`config.mk`:
```
export PLATFORM = asap7
export DESIGN_NAME = str_sender
export DESIGN_NICKNAME = d
export VERILOG_FILES = /design/src/rtl/str_sender_pkg.sv /design/src/rtl/str_sender_rom.sv /design/src/rtl/str_sender.sv
export SDC_FILE = /design/constraint.sdc
export NUM_CORES = 1
export LEC_CHECK = 0
export ABC_AREA = 0
export BUFFER_PORTS_ARGS = -buffer_cell BUFx4_ASAP7_75t_R
export CAP_MARGIN = 40
export CORE_MARGIN = 1
export CORE_UTILIZATION = 35
export CORNER = TC
export DETAILED_ROUTE_END_ITERATION = 8
export PLACE_DENSITY = 0.5
export SETUP_SLACK_MARGIN = 30.0
export SLEW_MARGIN = 20
export SYNTH_ARGS = -nofsm -noshare
export SYNTH_HDL_FRONTEND = slang
export SYNTH_SLANG_ARGS = --single-unit
```
`constraint.sdc`:
```
# times in ps, capacitances in fF
create_clock -name clk -period 590 [get_ports clk]
set_input_delay 29.5 -clock clk [delete_from_list [all_inputs] [get_ports clk]]
set_output_delay 29.5 -clock clk [all_outputs]
set_load 1 [all_outputs]
```
`src/rtl/str_sender_pkg.sv`:
```
// ---------------------------------------------------------------------------
// str_sender_pkg
// Shared definitions for the string sender: string IDs used by the mode
// subsystems, ASCII line terminators, ROM sizing and the sender FSM states.
// ---------------------------------------------------------------------------
package str_sender_pkg;

    localparam int STR_MAX_LEN = 10;
    localparam int NUM_STR     = 8;
    localparam int STR_ID_W    = $clog2(NUM_STR);
    localparam int IDX_W       = $clog2(STR_MAX_LEN + 1);
    localparam int STR_W       = 8 * STR_MAX_LEN;

    typedef logic [IDX_W-1:0] idx_t;

    localparam logic [2:0] STR_ID_WELCOME = 3'd0;
    localparam logic [2:0] STR_ID_MODE_IN = 3'd1;
    localparam logic [2:0] STR_ID_GEN     = 3'd2;
    localparam logic [2:0] STR_ID_SHOW    = 3'd3;
    localparam logic [2:0] STR_ID_SET     = 3'd4;
    localparam logic [2:0] STR_ID_CALC    = 3'd5;
    localparam logic [2:0] STR_ID_ERROR   = 3'd6;
    localparam logic [2:0] STR_ID_DONE    = 3'd7;

    localparam logic [7:0] ASCII_CR = 8'h0D;
    localparam logic [7:0] ASCII_LF = 8'h0A;

    typedef enum logic [2:0] {
        ST_IDLE,
        ST_SEND_BODY,
        ST_SEND_CR,
        ST_SEND_LF,
        ST_DONE
    } state_e;

endpackage

```
`src/rtl/str_sender_rom.sv`:
```
// ---------------------------------------------------------------------------
// str_sender_rom
// Combinational string table: (id, idx) -> character, id -> body length.
// Bodies are stored right-aligned in a packed vector (first character in the
// most significant occupied byte), so character idx of a length-L string
// sits at byte position L-1-idx.
//
// Ports:
//   id_i    string ID
//   idx_i   character index within the body
//   char_o  character at idx_i (0x00 when idx_i >= length)
//   len_o   body length of string id_i, excluding CR LF
// ---------------------------------------------------------------------------
module str_sender_rom
    import str_sender_pkg::*;
(
    input  logic [STR_ID_W-1:0] id_i,
    input  idx_t                idx_i,
    output logic [7:0]          char_o,
    output idx_t                len_o
);

    logic [STR_W-1:0] body;
    logic [STR_W-1:0] shifted;
    int               shift;

    always_comb begin
        body  = '0;
        len_o = '0;
        case (id_i)
            STR_ID_WELCOME: begin body = STR_W'("welcome");   len_o = idx_t'(7); end
            STR_ID_MODE_IN: begin body = STR_W'("mode-in");   len_o = idx_t'(7); end
            STR_ID_GEN:     begin body = STR_W'("mode-gen");  len_o = idx_t'(8); end
            STR_ID_SHOW:    begin body = STR_W'("mode-show"); len_o = idx_t'(9); end
            STR_ID_SET:     begin body = STR_W'("mode-set");  len_o = idx_t'(8); end
            STR_ID_CALC:    begin body = STR_W'("mode-calc"); len_o = idx_t'(9); end
            STR_ID_ERROR:   begin body = STR_W'("error");     len_o = idx_t'(5); end
            STR_ID_DONE:    begin body = STR_W'("done");      len_o = idx_t'(4); end
            default:        begin body = '0;                  len_o = '0;        end
        endcase
    end

    always_comb begin
        shift   = 8 * (int'(len_o) - 1 - int'(idx_i));
        shifted = '0;
        char_o  = 8'h00;
        if (idx_i < len_o) begin
            shifted = body >> shift;
            char_o  = shifted[7:0];
        end
    end

endmodule

```
`src/rtl/str_sender.sv`:
```
// ---------------------------------------------------------------------------
// str_sender
// Responder for the sender_str string-request protocol. A one-cycle request
// latches a string ID; the body bytes followed by CR LF are streamed over a
// valid/ready byte interface to the UART transmitter, then sender_done pulses
// for one cycle before the block becomes ready again.
//
// state        | meaning
// -------------+-----------------------------------------------------------
// ST_IDLE      | ready for a request, no traffic
// ST_SEND_BODY | presenting body byte idx_q of the latched string
// ST_SEND_CR   | presenting 0x0D
// ST_SEND_LF   | presenting 0x0A
// ST_DONE      | one-cycle sender_done pulse, still not ready
//
// Ports:
//   clk, rst_n      clock, asynchronous active-low reset
//   sender_str      one-cycle request strobe (honoured only in ST_IDLE)
//   sender_str_id   string ID, sampled with sender_str
//   sender_ready    high only in ST_IDLE
//   sender_done     one-cycle pulse after LF has been handed off
//   tx_data/tx_valid/tx_ready  byte stream to uart_tx
// ---------------------------------------------------------------------------
module str_sender
    import str_sender_pkg::*;
(
    input  logic                clk,
    input  logic                rst_n,
    input  logic                sender_str,
    input  logic [STR_ID_W-1:0] sender_str_id,
    output logic                sender_ready,
    output logic                sender_done,
    output logic [7:0]          tx_data,
    output logic                tx_valid,
    input  logic                tx_ready
);

    state_e              state_q, state_d;
    idx_t                idx_q,   idx_d;
    logic [STR_ID_W-1:0] id_q,    id_d;

    logic [STR_ID_W-1:0] rom_id;
    logic [7:0]          rom_char;
    idx_t                rom_len;
    logic                xfer;

    // In IDLE the ROM looks at the incoming ID so a zero-length body can
    // skip straight to CR on the request edge.
    assign rom_id = (state_q == ST_IDLE) ? sender_str_id : id_q;

    str_sender_rom u_rom (
        .id_i   (rom_id),
        .idx_i  (idx_q),
        .char_o (rom_char),
        .len_o  (rom_len)
    );

    assign xfer = tx_valid && tx_ready;

    always_ff @(posedge clk or negedge rst_n) begin
        if (!rst_n) begin
            state_q <= ST_IDLE;
            idx_q   <= '0;
            id_q    <= '0;
        end else begin
            state_q <= state_d;
            idx_q   <= idx_d;
            id_q    <= id_d;
        end
    end

    always_comb begin
        state_d      = state_q;
        idx_d        = idx_q;
        id_d         = id_q;
        sender_ready = 1'b0;
        sender_done  = 1'b0;
        tx_valid     = 1'b0;
        tx_data      = 8'h00;

        case (state_q)
            ST_IDLE: begin
                sender_ready = 1'b1;
                if (sender_str) begin
                    id_d    = sender_str_id;
                    idx_d   = '0;
                    state_d = (rom_len == '0) ? ST_SEND_CR : ST_SEND_BODY;
                end
            end
            ST_SEND_BODY: begin
                tx_valid = 1'b1;
                tx_data  = rom_char;
                if (xfer) begin
                    // Hold idx at len-1 on the last byte so it never runs
                    // past the body.
                    if (idx_q == rom_len - idx_t'(1)) begin
                        state_d = ST_SEND_CR;
                    end else begin
                        idx_d = idx_q + idx_t'(1);
                    end
                end
            end
            ST_SEND_CR: begin
                tx_valid = 1'b1;
                tx_data  = ASCII_CR;
                if (xfer) state_d = ST_SEND_LF;
            end
            ST_SEND_LF: begin
                tx_valid = 1'b1;
                tx_data  = ASCII_LF;
                if (xfer) state_d = ST_DONE;
            end
            ST_DONE: begin
                sender_done = 1'b1;
                state_d     = ST_IDLE;
            end
            default: begin
                state_d = ST_IDLE;
            end
        endcase
    end

endmodule
```
# After elaboration in Yosys (flattened, before gate mapping)

Memories as Yosys holds them, arrays and structs flattened.
Index checks and enable logic that the tools add are counted.
W data, S select, Z words.

Add/sub/neg operators: 4
$lt $le $gt $ge: 1
Equal/unequal tests: 11
Shift-type cells: 1
Muxes and demuxes: 17
Reduce and logical (&&, ||, !) cells: 8

Operator list:

| kind                  | count |
|---|---|
| $shr A80 B32 Y8       | 1 |
| $sub A29 B5 Y29       | 1 |
| $pmux W8 S3           | 1 |
| $mux W3               | 6 |
| $mux W4               | 3 |
| $ne A2 B2 Y1 const B  | 6 |
| $pmux W3 S4           | 1 |
| $mux W8               | 1 |
| $pmux W4 S2           | 1 |
| $eq A3 B2 Y1 const B  | 2 |
| $reduce_and A5 Y1     | 1 |
| $sub A4 B1 Y5 const B | 1 |
| $add A4 B1 Y4 const B | 1 |
| $eq A4 B4 Y1          | 1 |
| $logic_not A4 Y1      | 1 |
| $lt A4 B4 Y1          | 1 |
| $reduce_and A4 Y1     | 1 |
| $sub A4 B1 Y4 const B | 1 |
| $eq A3 B1 Y1 const B  | 1 |
| $eq A3 B3 Y1 const B  | 1 |
| $logic_not A3 Y1      | 1 |
| $mux W1               | 3 |
| $reduce_or A3 Y1      | 1 |
| $mux W2               | 1 |
| 3 further kinds       | 3 |

Register bits after elaboration: 10
Bits in read-only memories: 432
Bits of input ports: 7
Output and inout bits: 11
Memories kept: 1

Memory list:

| name             | words | width | rd ports | clocked after Yosys merged registers in | write ports | RTL line             | RTL |
|---|---|---|---|---|---|---|---|
| (name not given) | 8     | 54    | 1        | 0                                       | 0           | str_sender_rom.sv:30 | `case (id_i)` |

# Longest topological paths before layout

Gate-level depths: netlist of the first run.
An unclocked memory read counts as a cell.

Word-level depth: 8
Gate-level depth with buffers: 15
Mapped depth without buffers: 13

# Cells and area by module

Synthesis of the first run repeated with hierarchy kept, for this count alone.

Cells, all modules: 263
Area, all modules: 28.941 um2

By module, submodules not included:

| module         | instances | cells an instance | area each (um2) | sequential area each (um2) |
|---|---|---|---|---|
| str_sender_rom | 1         | 160               | 16.563          | 0.000 |
| str_sender     | 1         | 103               | 12.378          | 3.791 |

# Worst setup path before layout of the first run

OpenSTA, ideal clock, no wires.

Path type: register -> output
Start point: register state_q[0]
End point: output tx_data[3]
Arrival time: 484.5 ps
Data required time: 560.5 ps
Slack: 76.0 ps
Cell stages (with the launch flop): 15
Buffers on the path: 2
Cells stage by stage: DFFASRHQNx1 > BUFx3 > AND4x1 > AO21x2 > BUFx2 > AO21x1 > AOI21x1 > FAx1 > XNOR2x2 > OR3x1 > AND3x1 > OA31x2 > OA211x2 > OA211x2 > AO21x2

Word-level cells in the longest chain between the ends: 8
Elaborated cells between the ends (all ways): 12
Classes of those cells: add/sub: 2; order compare: 1; eq/ne: 3; shift: 1; mux: 3; reduce/logical: 1; memory: 1

RTL lines:

| item                   | RTL line             | RTL |
|---|---|---|
| start, declared        | str_sender.sv:38     | `state_e state_q, state_d;` |
| start signal, assigned | str_sender.sv:66     | `state_q <= state_d;` |
| $logic_not A3 Y1       | str_sender.sv:49     | `assign rom_id = (state_q == ST_IDLE) ? sender_str_id : id_q;` |
| $mux W3                | str_sender.sv:49     |  |
| $mem_v2 Z8 W54         | -                    |  |
| $sub A4 B1 Y5          | str_sender_rom.sv:44 | `shift = 8 * (int'(len_o) - 1 - int'(idx_i));` |
| $sub A29 B5 Y29        | str_sender_rom.sv:44 |  |
| $shr A80 B32 Y8        | str_sender_rom.sv:48 | `shifted = body >> shift;` |
| $mux W8                | str_sender_rom.sv:47 | `if (idx_i < len_o) begin` |
| $pmux W8 S3 *          | str_sender.sv:81     | `case (state_q)` |
| end, declared          | str_sender.sv:33     | `output logic [7:0] tx_data,` |

Every way passes the cells marked *; elsewhere a longest branch is shown, timed or not.

# Worst setup path after layout of the first run

Start point: register state_q[2]
End point: output tx_data[3]

Same word-level chain as after synthesis.

==> impl_metrics.csv, run 1 <==
group,metric,value,unit
setup_path,cp_num_buf_inv,3,
logic_synthesis,netlist_instances,243,
clock_network,path_clk_slew,22,ps
die,core_area,76.98,um2
finish,drive_above_1_share,41.87,%
timing,fin_crit_sh,95.99,%
setup_path,path_delay_family,"compound AO/OA/AOI/OAI gates",
drt,drc,0,
finish,utilization,44.19,%
logic_synthesis,synth.cells.most_frequent,"AO21x1, AND3x1, NAND2x1",
timing,fin_skew,3.183,ps
logic_synthesis,ys_seq_area_share,13.53,%
die,num_rows,32,
global_route,grt_pass1_wl,1.063,mm
flow_run,drv_cap,0,
clock_network,clock_sinks,10,
setup_path,worstPathArrival,537,ps
drt,via_per_inst,6.943,
timing,setup_tns,0,ps
timing,rsz0062_at_grt,"yes",
logic_synthesis,synth_top_area_cell,"DFFASRHQNx1",
finish,antenna_cells,0,
setup_path,cp_cell_sequence,"BUFx3 > BUFx6f > AND5x1 > AO21x2 > NOR2x1 > NOR2x1 > FAx1 > XNOR2x2 > OR3x1 > AND3x2 > OA31x2 > OA211x2 > OA211x2 > AO21x2 > BUFx6f",
setup_path,critPathRequiredTime,561,ps
drt,wl_per_cell,1.969,um
placement,portBuffers,16,
timing,worst_slack,23.64,ps
setup_path,worstSetupStartpointType,"flop",
global_route,grt.overflow.total,0,
logic_synthesis,yosys_warnings,1,
logic_synthesis,synthArstFlopShare,100.0,%
timing,setup-violations-final,0,
timing,relSlewSlack,66.33,%
setup_path,cpPeakStageDelay,86,ps
drt,firstDrtPassIters,4,
drt,routed_wl,695,um
clock_network,cts_made_buffers,3,
clock_network,htreeDepth,1,
global_route,grt_pass1_vias,2115,
timing,worst_hold_slack,1.007,ps
die,die_y,10.95,um
timing,fmax,1766,MHz
drt,dr_total_vias,2451,
clock_network,cts_tree,"built",
finish,fill_cells,428,
logic_synthesis,yosysTopAreaCellShare,13.53,%
logic_synthesis,yosysMostFrequentCell,"AO21x1",
placement,pre_cts_ws,21.89,ps
clock_network,cts_buffer_depth,2,
finish,area_growth_syn_to_layout,21.38,%
setup_path,r2r-end,"idx_q[2]",
setup_path,regToRegSetupSlack,170,ps
logic_synthesis,ys_ff_latch,10,
global_route,grt_usage,6.792,%
die,start_util,36.40,%
setup_path,path_class,"reg2out",
timing,worst_pin_slew,107.7,ps
global_route,grt_max_degree,26,
timing,maxSlewViolCount,0,
min_path,min_path_type,"in2async",
clock_network,cts-root-buf,"BUFx2",
clock_network,clk_latency,40,ps
placement,gp_congestion,0.5701,
setup_path,r2r_start,"state_q[2]",
die,fp.dieW,10.95,um
logic_synthesis,ys_top_cells_by_area,"DFFASRHQNx1, AO21x1, AND3x1",
logic_synthesis,ys.flop_type,"DFFASRHQNx1",
die,pin_count,18,
setup_path,endpoint_kind,"output port",
logic_synthesis,syn_area_per_cell,0.1153,um2
setup_path,path_max_fanout,4,
setup_path,slowest_stage,"DFFASRHQNx1",
drt,first_iter_violations,49,
logic_synthesis,netlist_area,28.02,um2
finish,fin_nets,299,
timing,hold_violations,0,
logic_synthesis,ys_types,45,
setup_path,reg2reg_depth,10,
outcome,status,"complete, no violations",
timing,min_period,566.4,ps
drt,ant_nets,0,
die,dieArea,119.8,um2
placement,dp.final_hpwl,528.8,um
## how the worst max path moves through the flow
stage / from / end / slack (ps) / depth (start not counted)
finish: state_q[2] / tx_data[3] / 24 / 15
floorplan: state_q[0] / tx_data[3] / 76 / 14
detailed placement: state_q[2] / tx_data[3] / 22 / 13
CTS: state_q[2] / tx_data[3] / 6 / 14
global placement: state_q[2] / tx_data[3] / 19 / 13
global route: state_q[2] / tx_data[3] / 11 / 15
## worst register-to-register path, stage delays in order (launching register included)
cell and delay, ps:
DFFASRHQNx1 85, BUFx3 33, AND4x1 38, AO21x2 28, BUFx3 31, OA31x2 33, AO32x1 35, AO221x1 44
AO21x2 33, AO21x1 21, AND3x1 24
## registers in the layout (all words and copies together), names as in the netlist
register / count
idx_q: 4
id_q: 3
state_q: 3
## logic make-up after synthesis
family	share of synthesized area, %
buf+inv	9.990
flops	13.53
other cells	0.3122
compound gates	35.17
simple gates	33.82
fa+ha+maj	1.925
xor+xnor	5.255
## what timing repair did
item	4_1_cts	5_1_grt
pin swaps	5	11
endpoints found under the setup margin	6	6
hold endpoints to repair	10	0
hold buffers	1	0
gates resized for setup	0	13
setup buffers	14	10
## layout by cell type, fill, tap and decap left out, types with 3 or more instances in the layout
| cell type | instances |
|---|---|
| AO22x1 | 3 |
| TIEHIx1 | 10 |
| AO21x2 | 5 |
| BUFx6f | 4 |
| AND4x1 | 6 |
| OA211x2 | 6 |
| XNOR2x2 | 5 |
| INVx2 | 4 |
| AND3x1 | 18 |
| AO21x1 | 29 |
| AO32x1 | 4 |
| OR3x1 | 6 |
| BUFx4 | 15 |
| OA21x2 | 9 |
| DFFASRHQNx1 | 10 |
| AND2x2 | 15 |
| OR4x1 | 4 |
| AOI21x1 | 5 |
| BUFx3 | 31 |
| NAND2x1 | 17 |
| AO221x1 | 4 |
| NOR2x1 | 17 |
| OA22x2 | 3 |
| AO211x2 | 3 |
| INVx1 | 15 |
| OR2x2 | 3 |
| OAI21x1 | 7 |
| BUFx2 | 4 |
## layer usage
layer	GRT usage, %	wire (um)	up-vias	share of wire (%)
M5	1.035	13	0	1.9
M6	0	0	0	0
M4	0.5982	47	11	6.8
M1	-	-	942	-
M2	16.85	291	1371	42
M7	0	0	-	0
M3	14.09	344	127	49
## area by class of cell
class / instances / area [um2] / share of cell area [%]
inverters: 20 / 0.9769 / 2.872
flip-flops and latches: 10 / 3.791 / 11.14
well taps: 64 / 1.866 / 5.487
clock buffers: 4 / 0.3937 / 1.157
repair buffers: 51 / 4.899 / 14.40
tie cells: 11 / 0.4811 / 1.414
multi-input cells: 193 / 21.61 / 63.52
## per-stage QoR
step / std cells / area (um2)
final: 353 / 34.02
after global routing: 353 / 34.02
after CTS: 343 / 32.63
after detailed placement: 324 / 30.94
after global placement: 324 / 30.94
after floorplan: 252 / 28.42
Power of run 1 is left out: the tool's default activity adds up to more than one toggle a clock period on the data nets, which glitch-free logic cannot reach.
==> run 2, diff against run 1 <==
--- a/config.mk
+++ b/config.mk
@@ -9,10 +9,10 @@
 export BUFFER_PORTS_ARGS = -buffer_cell BUFx4_ASAP7_75t_R
 export CAP_MARGIN = 40
 export CORE_MARGIN = 1
-export CORE_UTILIZATION = 35
+export CORE_UTILIZATION = 61
 export CORNER = TC
 export DETAILED_ROUTE_END_ITERATION = 8
-export PLACE_DENSITY = 0.5
+export PLACE_DENSITY = 0.8
 export SETUP_SLACK_MARGIN = 30.0
 export SLEW_MARGIN = 20
 export SYNTH_ARGS = -nofsm -noshare
==> run 2 against run 1 <==
  * Register-to-register slack got worse by 2 ps
  * Critical endpoint unchanged
  * Setup slack got worse by 11 ps
  * Highest routed layer unchanged
  * Largest cell class unchanged
  * Fmax fell by 1.9%
  * Via count rose by 0.16%
==> impl_metrics.csv, run 2 (synthesis results as in run 1) <==
group,metric,value,unit
global_route,grt_usage,10.19,%
placement,place_inst,308,
drt,m2_length,242,um
drt,top_layer,"M5",
setup_path,endpoint_kind,"output port",
finish,largest_reg_flops,4,
die,fp.dieW,8.777,um
setup_path,slowest_stage,"DFFASRHQNx1",
timing,fmax,1732,MHz
finish,regMostFlops,"idx_q",
placement,gp_congestion,0.5415,
finish,regArea,3.791,um2
finish,drive_above_1_share,41.24,%
setup_path,cp_num_buf_inv,3,
global_route,grt.overflow.total,0,
placement,dp.final_hpwl,485,um
timing,worst_slack,12.78,ps
timing,worst_pin_slew,103.4,ps
clock_network,cts-root-buf,"BUFx2",
drt,drc,0,
die,die_y,8.777,um
finish,fill_cells,228,
finish,multi_input_area,21.40,um2
clock_network,clk_latency,40,ps
timing,setup-violations-final,0,
setup_path,worstSetupStartpointType,"flop",
clock_network,cts_tree,"built",
outcome,status,"complete, no violations",
clock_network,cts_made_buffers,3,
setup_path,r2r_start,"state_q[2]",
timing,fin_crit_sh,97.83,%
global_route,grt_pass1_vias,2104,
timing,relSlewSlack,67.69,%
drt,firstDrtPassIters,3,
finish,most-common-layout-cells,"BUFx3, AO21x1, AND3x1",
finish,reg.largest.list,"idx_q x4, id_q x3, state_q x3",
die,num_rows,24,
die,dieArea,77.04,um2
finish,fin_cells,339,
clock_network,path_clk_slew,21,ps
drt,ant_nets,0,
timing,worst_hold_slack,1.001,ps
die,core_area,43.74,um2
timing,setup_tns,0,ps
die,pin_count,18,
drt,m3WireLength,334,um
setup_path,critPathRequiredTime,561,ps
global_route,grt_pass1_wl,1.016,mm
drt,via_per_inst,7.242,
finish,final_common_cell,"BUFx3",
flow_run,drv_cap,0,
min_path,min_path_type,"in2async",
drt,wl_per_cell,1.941,um
setup_path,cpPeakStageDelay,83,ps
drt,routed_wl,658,um
drt,wl_m4,69,um
drt,first_iter_violations,74,
clock_network,htreeDepth,1,
placement,pre_cts_ws,38.03,ps
setup_path,cp_cell_sequence,"BUFx3 > BUFx3 > AND5x1 > AO21x1 > NOR2x1 > NOR2x1 > FAx1 > XNOR2x2 > OR3x1 > AND3x1 > OA31x2 > OA211x2 > OA211x2 > AO21x2 > BUFx6f",
setup_path,path_delay_family,"compound AO/OA/AOI/OAI gates",
setup_path,path_class,"reg2out",
drt,dr_total_vias,2455,
timing,maxSlewViolCount,0,
placement,portBuffers,16,
timing,hold_violations,0,
timing,fin_skew,2.429,ps
finish,fin_nets,301,
clock_network,clock_sinks,10,
setup_path,path_max_fanout,4,
setup_path,startpoint,"state_q[2]",
timing,min_period,577.2,ps
die,start_util,64.07,%
timing,rsz0062_at_grt,"yes",
clock_network,cts_buffer_depth,2,
setup_path,worstPathArrival,548,ps
finish,antenna_cells,0,
finish,area_growth_syn_to_layout,20.03,%
global_route,grt_max_degree,26,
-- run 2: cell count changes in the layout (fill, tap and decap cells not counted), sizes merged --
cell	previous run	this run
BUF	55	57
-- run 2: area by class of cell --
cell class	instances	share of cell area, %
Inverter	20	2.904
Tap cell	48	4.161
Multi-Input combinational cell	193	63.63
Tie cell	11	1.430
Timing Repair Buffer	53	15.43
Sequential cell	10	11.27
Clock buffer	4	1.170
-- run 2: path summary, 6_finish.rpt --
kind                              end  slack, ps  depth (start not counted)
setup / recovery           tx_data[3]         13                         15
hold / removal               idx_q[0]          1                          2
setup reg to reg             idx_q[2]        168                         11
hold reg to reg               id_q[1]         90                          2
max in group asynchronous     id_q[1]        574                          2
min in group clk           state_q[1]         27                          3
-- run 2: what timing repair did --
| action | 4_1_cts | 5_1_grt |
|---|---|---|
| pin swaps | 4 | 9 |
| setup buffers | 13 | 13 |
| endpoints found under the setup margin | 2 | 6 |
| hold buffers | 1 | 0 |
| cloned | 0 | 0 |
| resized for setup | 0 | 8 |
| hold endpoints to repair | 10 | 0 |
-- run 2: routing by layer --
| layer | vias to the layer above | global-route usage (%) |
|---|---|---|
| M3 | 191 | 21.35 |
| M4 | 11 | 1.448 |
| M7 | - | 0 |
| M5 | 0 | 1.796 |
| M2 | 1308 | 24.27 |
| M1 | 945 | - |
| M6 | 0 | 0 |
-- run 2: stage by stage --
step	instance area, um2	util, %
floorplan	28.42	-
global placement	30.47	69.67
detailed placement	30.47	69.67
CTS	32.19	73.60
global route	33.64	76.90
finish	33.64	76.90
Power of run 2 is left out for the same reason.
==> run 3, diff against run 2 <==
--- a/config.mk
+++ b/config.mk
@@ -12,7 +12,7 @@
 export CORE_UTILIZATION = 61
 export CORNER = TC
 export DETAILED_ROUTE_END_ITERATION = 8
-export PLACE_DENSITY = 0.8
+export PLACE_DENSITY_LB_ADDON = 0.05
 export SETUP_SLACK_MARGIN = 30.0
 export SLEW_MARGIN = 20
 export SYNTH_ARGS = -nofsm -noshare
==> run 3 against run 2 <==
  * Critical path depth is 1 lower
  * Via count is 0.33% higher
  * Setup slack better by 13 ps
  * Die area stayed put
  * Highest routed layer unchanged
==> impl_metrics.csv, run 3 (synthesis results as in run 1) <==
group,metric,value,unit
finish,post-route-cell-area,32.54,um2
flow_run,drv_cap,0,
timing,fmax,1773,MHz
drt,ant_nets,0,
finish,largest_reg_flops,4,
finish,antenna_cells,0,
die,num_rows,24,
finish,most-common-layout-cells,"AO21x1, BUFx3, AND3x1",
setup_path,worstPathArrival,534,ps
die,core_area,43.74,um2
clock_network,clock_sinks,10,
finish,reg.largest.list,"idx_q x4, id_q x3, state_q x3",
die,fp.dieW,8.777,um
finish,fin_nets,290,
clock_network,htreeDepth,1,
setup_path,worstSetupStartpointType,"flop",
timing,rsz0062_at_grt,"yes",
setup_path,path_delay_family,"compound AO/OA/AOI/OAI gates",
global_route,grt_pass1_wl,996,um
min_path,min_path_type,"in2async",
finish,regMostFlops,"idx_q",
timing,fin_skew,2.233,ps
timing,setup_tns,0,ps
timing,worst_pin_slew,103.8,ps
finish,drive_above_1_share,38.93,%
timing,fin_crit_sh,95.59,%
global_route,grt.overflow.total,0,
timing,setup-violations-final,0,
drt,via_per_inst,7.509,
clock_network,clk_latency,40,ps
setup_path,cp_cell_sequence,"NAND3x2 > BUFx3 > AO21x1 > NOR2x1 > NOR2x1 > FAx1 > XNOR2x2 > OR3x1 > AND3x1 > OA31x2 > OA211x2 > OA211x2 > AO21x2 > BUFx6f",
die,dieArea,77.04,um2
setup_path,regToRegSetupSlack,180,ps
die,pin_count,18,
die,start_util,64.07,%
clock_network,cts_buffer_depth,2,
drt,dr_total_vias,2463,
drt,drc,0,
clock_network,cts-root-buf,"BUFx2",
clock_network,cts_made_buffers,3,
setup_path,path_max_fanout,7,
global_route,grt_pass1_vias,2088,
timing,relSlewSlack,67.56,%
finish,final_common_cell,"AO21x1",
drt,first_iter_violations,64,
setup_path,cp_num_buf_inv,2,
placement,dp.final_hpwl,491.6,um
drt,firstDrtPassIters,4,
clock_network,path_clk_slew,20,ps
outcome,status,"complete, no violations",
placement,gp_congestion,0.5375,
die,die_y,8.777,um
drt,routed_wl,639,um
setup_path,critPathRequiredTime,561,ps
setup_path,slowest_stage,"DFFASRHQNx1",
placement,placed_cell_area,30.38,um2
global_route,grt_usage,9.997,%
setup_path,path_class,"reg2out",
finish,area_growth_syn_to_layout,16.13,%
drt,wl_per_cell,1.948,um
placement,portBuffers,16,
setup_path,cpPeakStageDelay,84,ps
clock_network,cts_tree,"built",
global_route,grt_max_degree,26,
timing,hold_violations,0,
timing,min_period,564.0,ps
setup_path,endpoint_kind,"output port",
timing,maxSlewViolCount,0,
## run 3: cell count changes in the layout (fill, tap and decap cells not counted)
cell / before / now
INVx1: 15 / 16
BUFx3: 31 / 22
BUFx2: 4 / 5
NAND2x1: 17 / 16
INVx3: 0 / 1
BUFx6f: 6 / 3
INVx2: 4 / 2
NAND2x2: 1 / 2
## run 3: tightest hold or removal path, cell delays in order
cell   delay [ps]
BUFx2          14
BUFx2          16
BUFx4          31
## run 3: final timing paths
kind | from | endpoint | depth (start not counted)
max | state_q[1] | tx_data[3] | 14
min | rst_n | id_q[2] | 3
max reg2reg | state_q[1] | idx_q[2] | 10
min reg2reg | id_q[1] | id_q[1] | 2
max in group asynchronous | rst_n | state_q[1] | 3
min in group clk | tx_ready | state_q[1] | 3
## run 3: through the flow
| step | setup slack, ps | util (%) | instances | hold slack [ps] |
|---|---|---|---|---|
| detailed placement | 22.31 | 69.47 | 307 | 33.08 |
| global route | 16.16 | 74.40 | 328 | 16.28 |
| CTS | 5.353 | 72.27 | 320 | 1.967 |
| floorplan | 76.03 | - | 252 | 8.337 |
| finish | 26.04 | 74.40 | 328 | 18.64 |
| global placement | 25.06 | 69.47 | 307 | 32.96 |
## run 3: area by class of cell
cell class	instances	area, um2
tie cells	11	0.4811
well taps	48	1.400
inverters	20	0.9769
flip-flops and latches	10	3.791
clock buffers	4	0.3937
repair buffers	42	4.039
fillers	237	11.20
multi-input cells	193	21.46
## run 3: repair_timing
item / in CTS / in global routing
setup endpoints to repair: 6 / 6
setup buffers: 8 / 7
hold buffers: 1 / 1
gates resized for setup: 0 / 7
pin swaps: 4 / 10
endpoints found under the hold margin: 10 / 1
## run 3: routing by layer
layer  up-vias  GRT usage [%]  wire length (um)
M7           -              0                 0
M3         209          20.73               324
M1         922              -                 -
M6           0              0                 0
M4          13          1.716                89
M2        1319          23.85               212
M5           0          1.684                12
Power of run 3 is left out for the same reason.
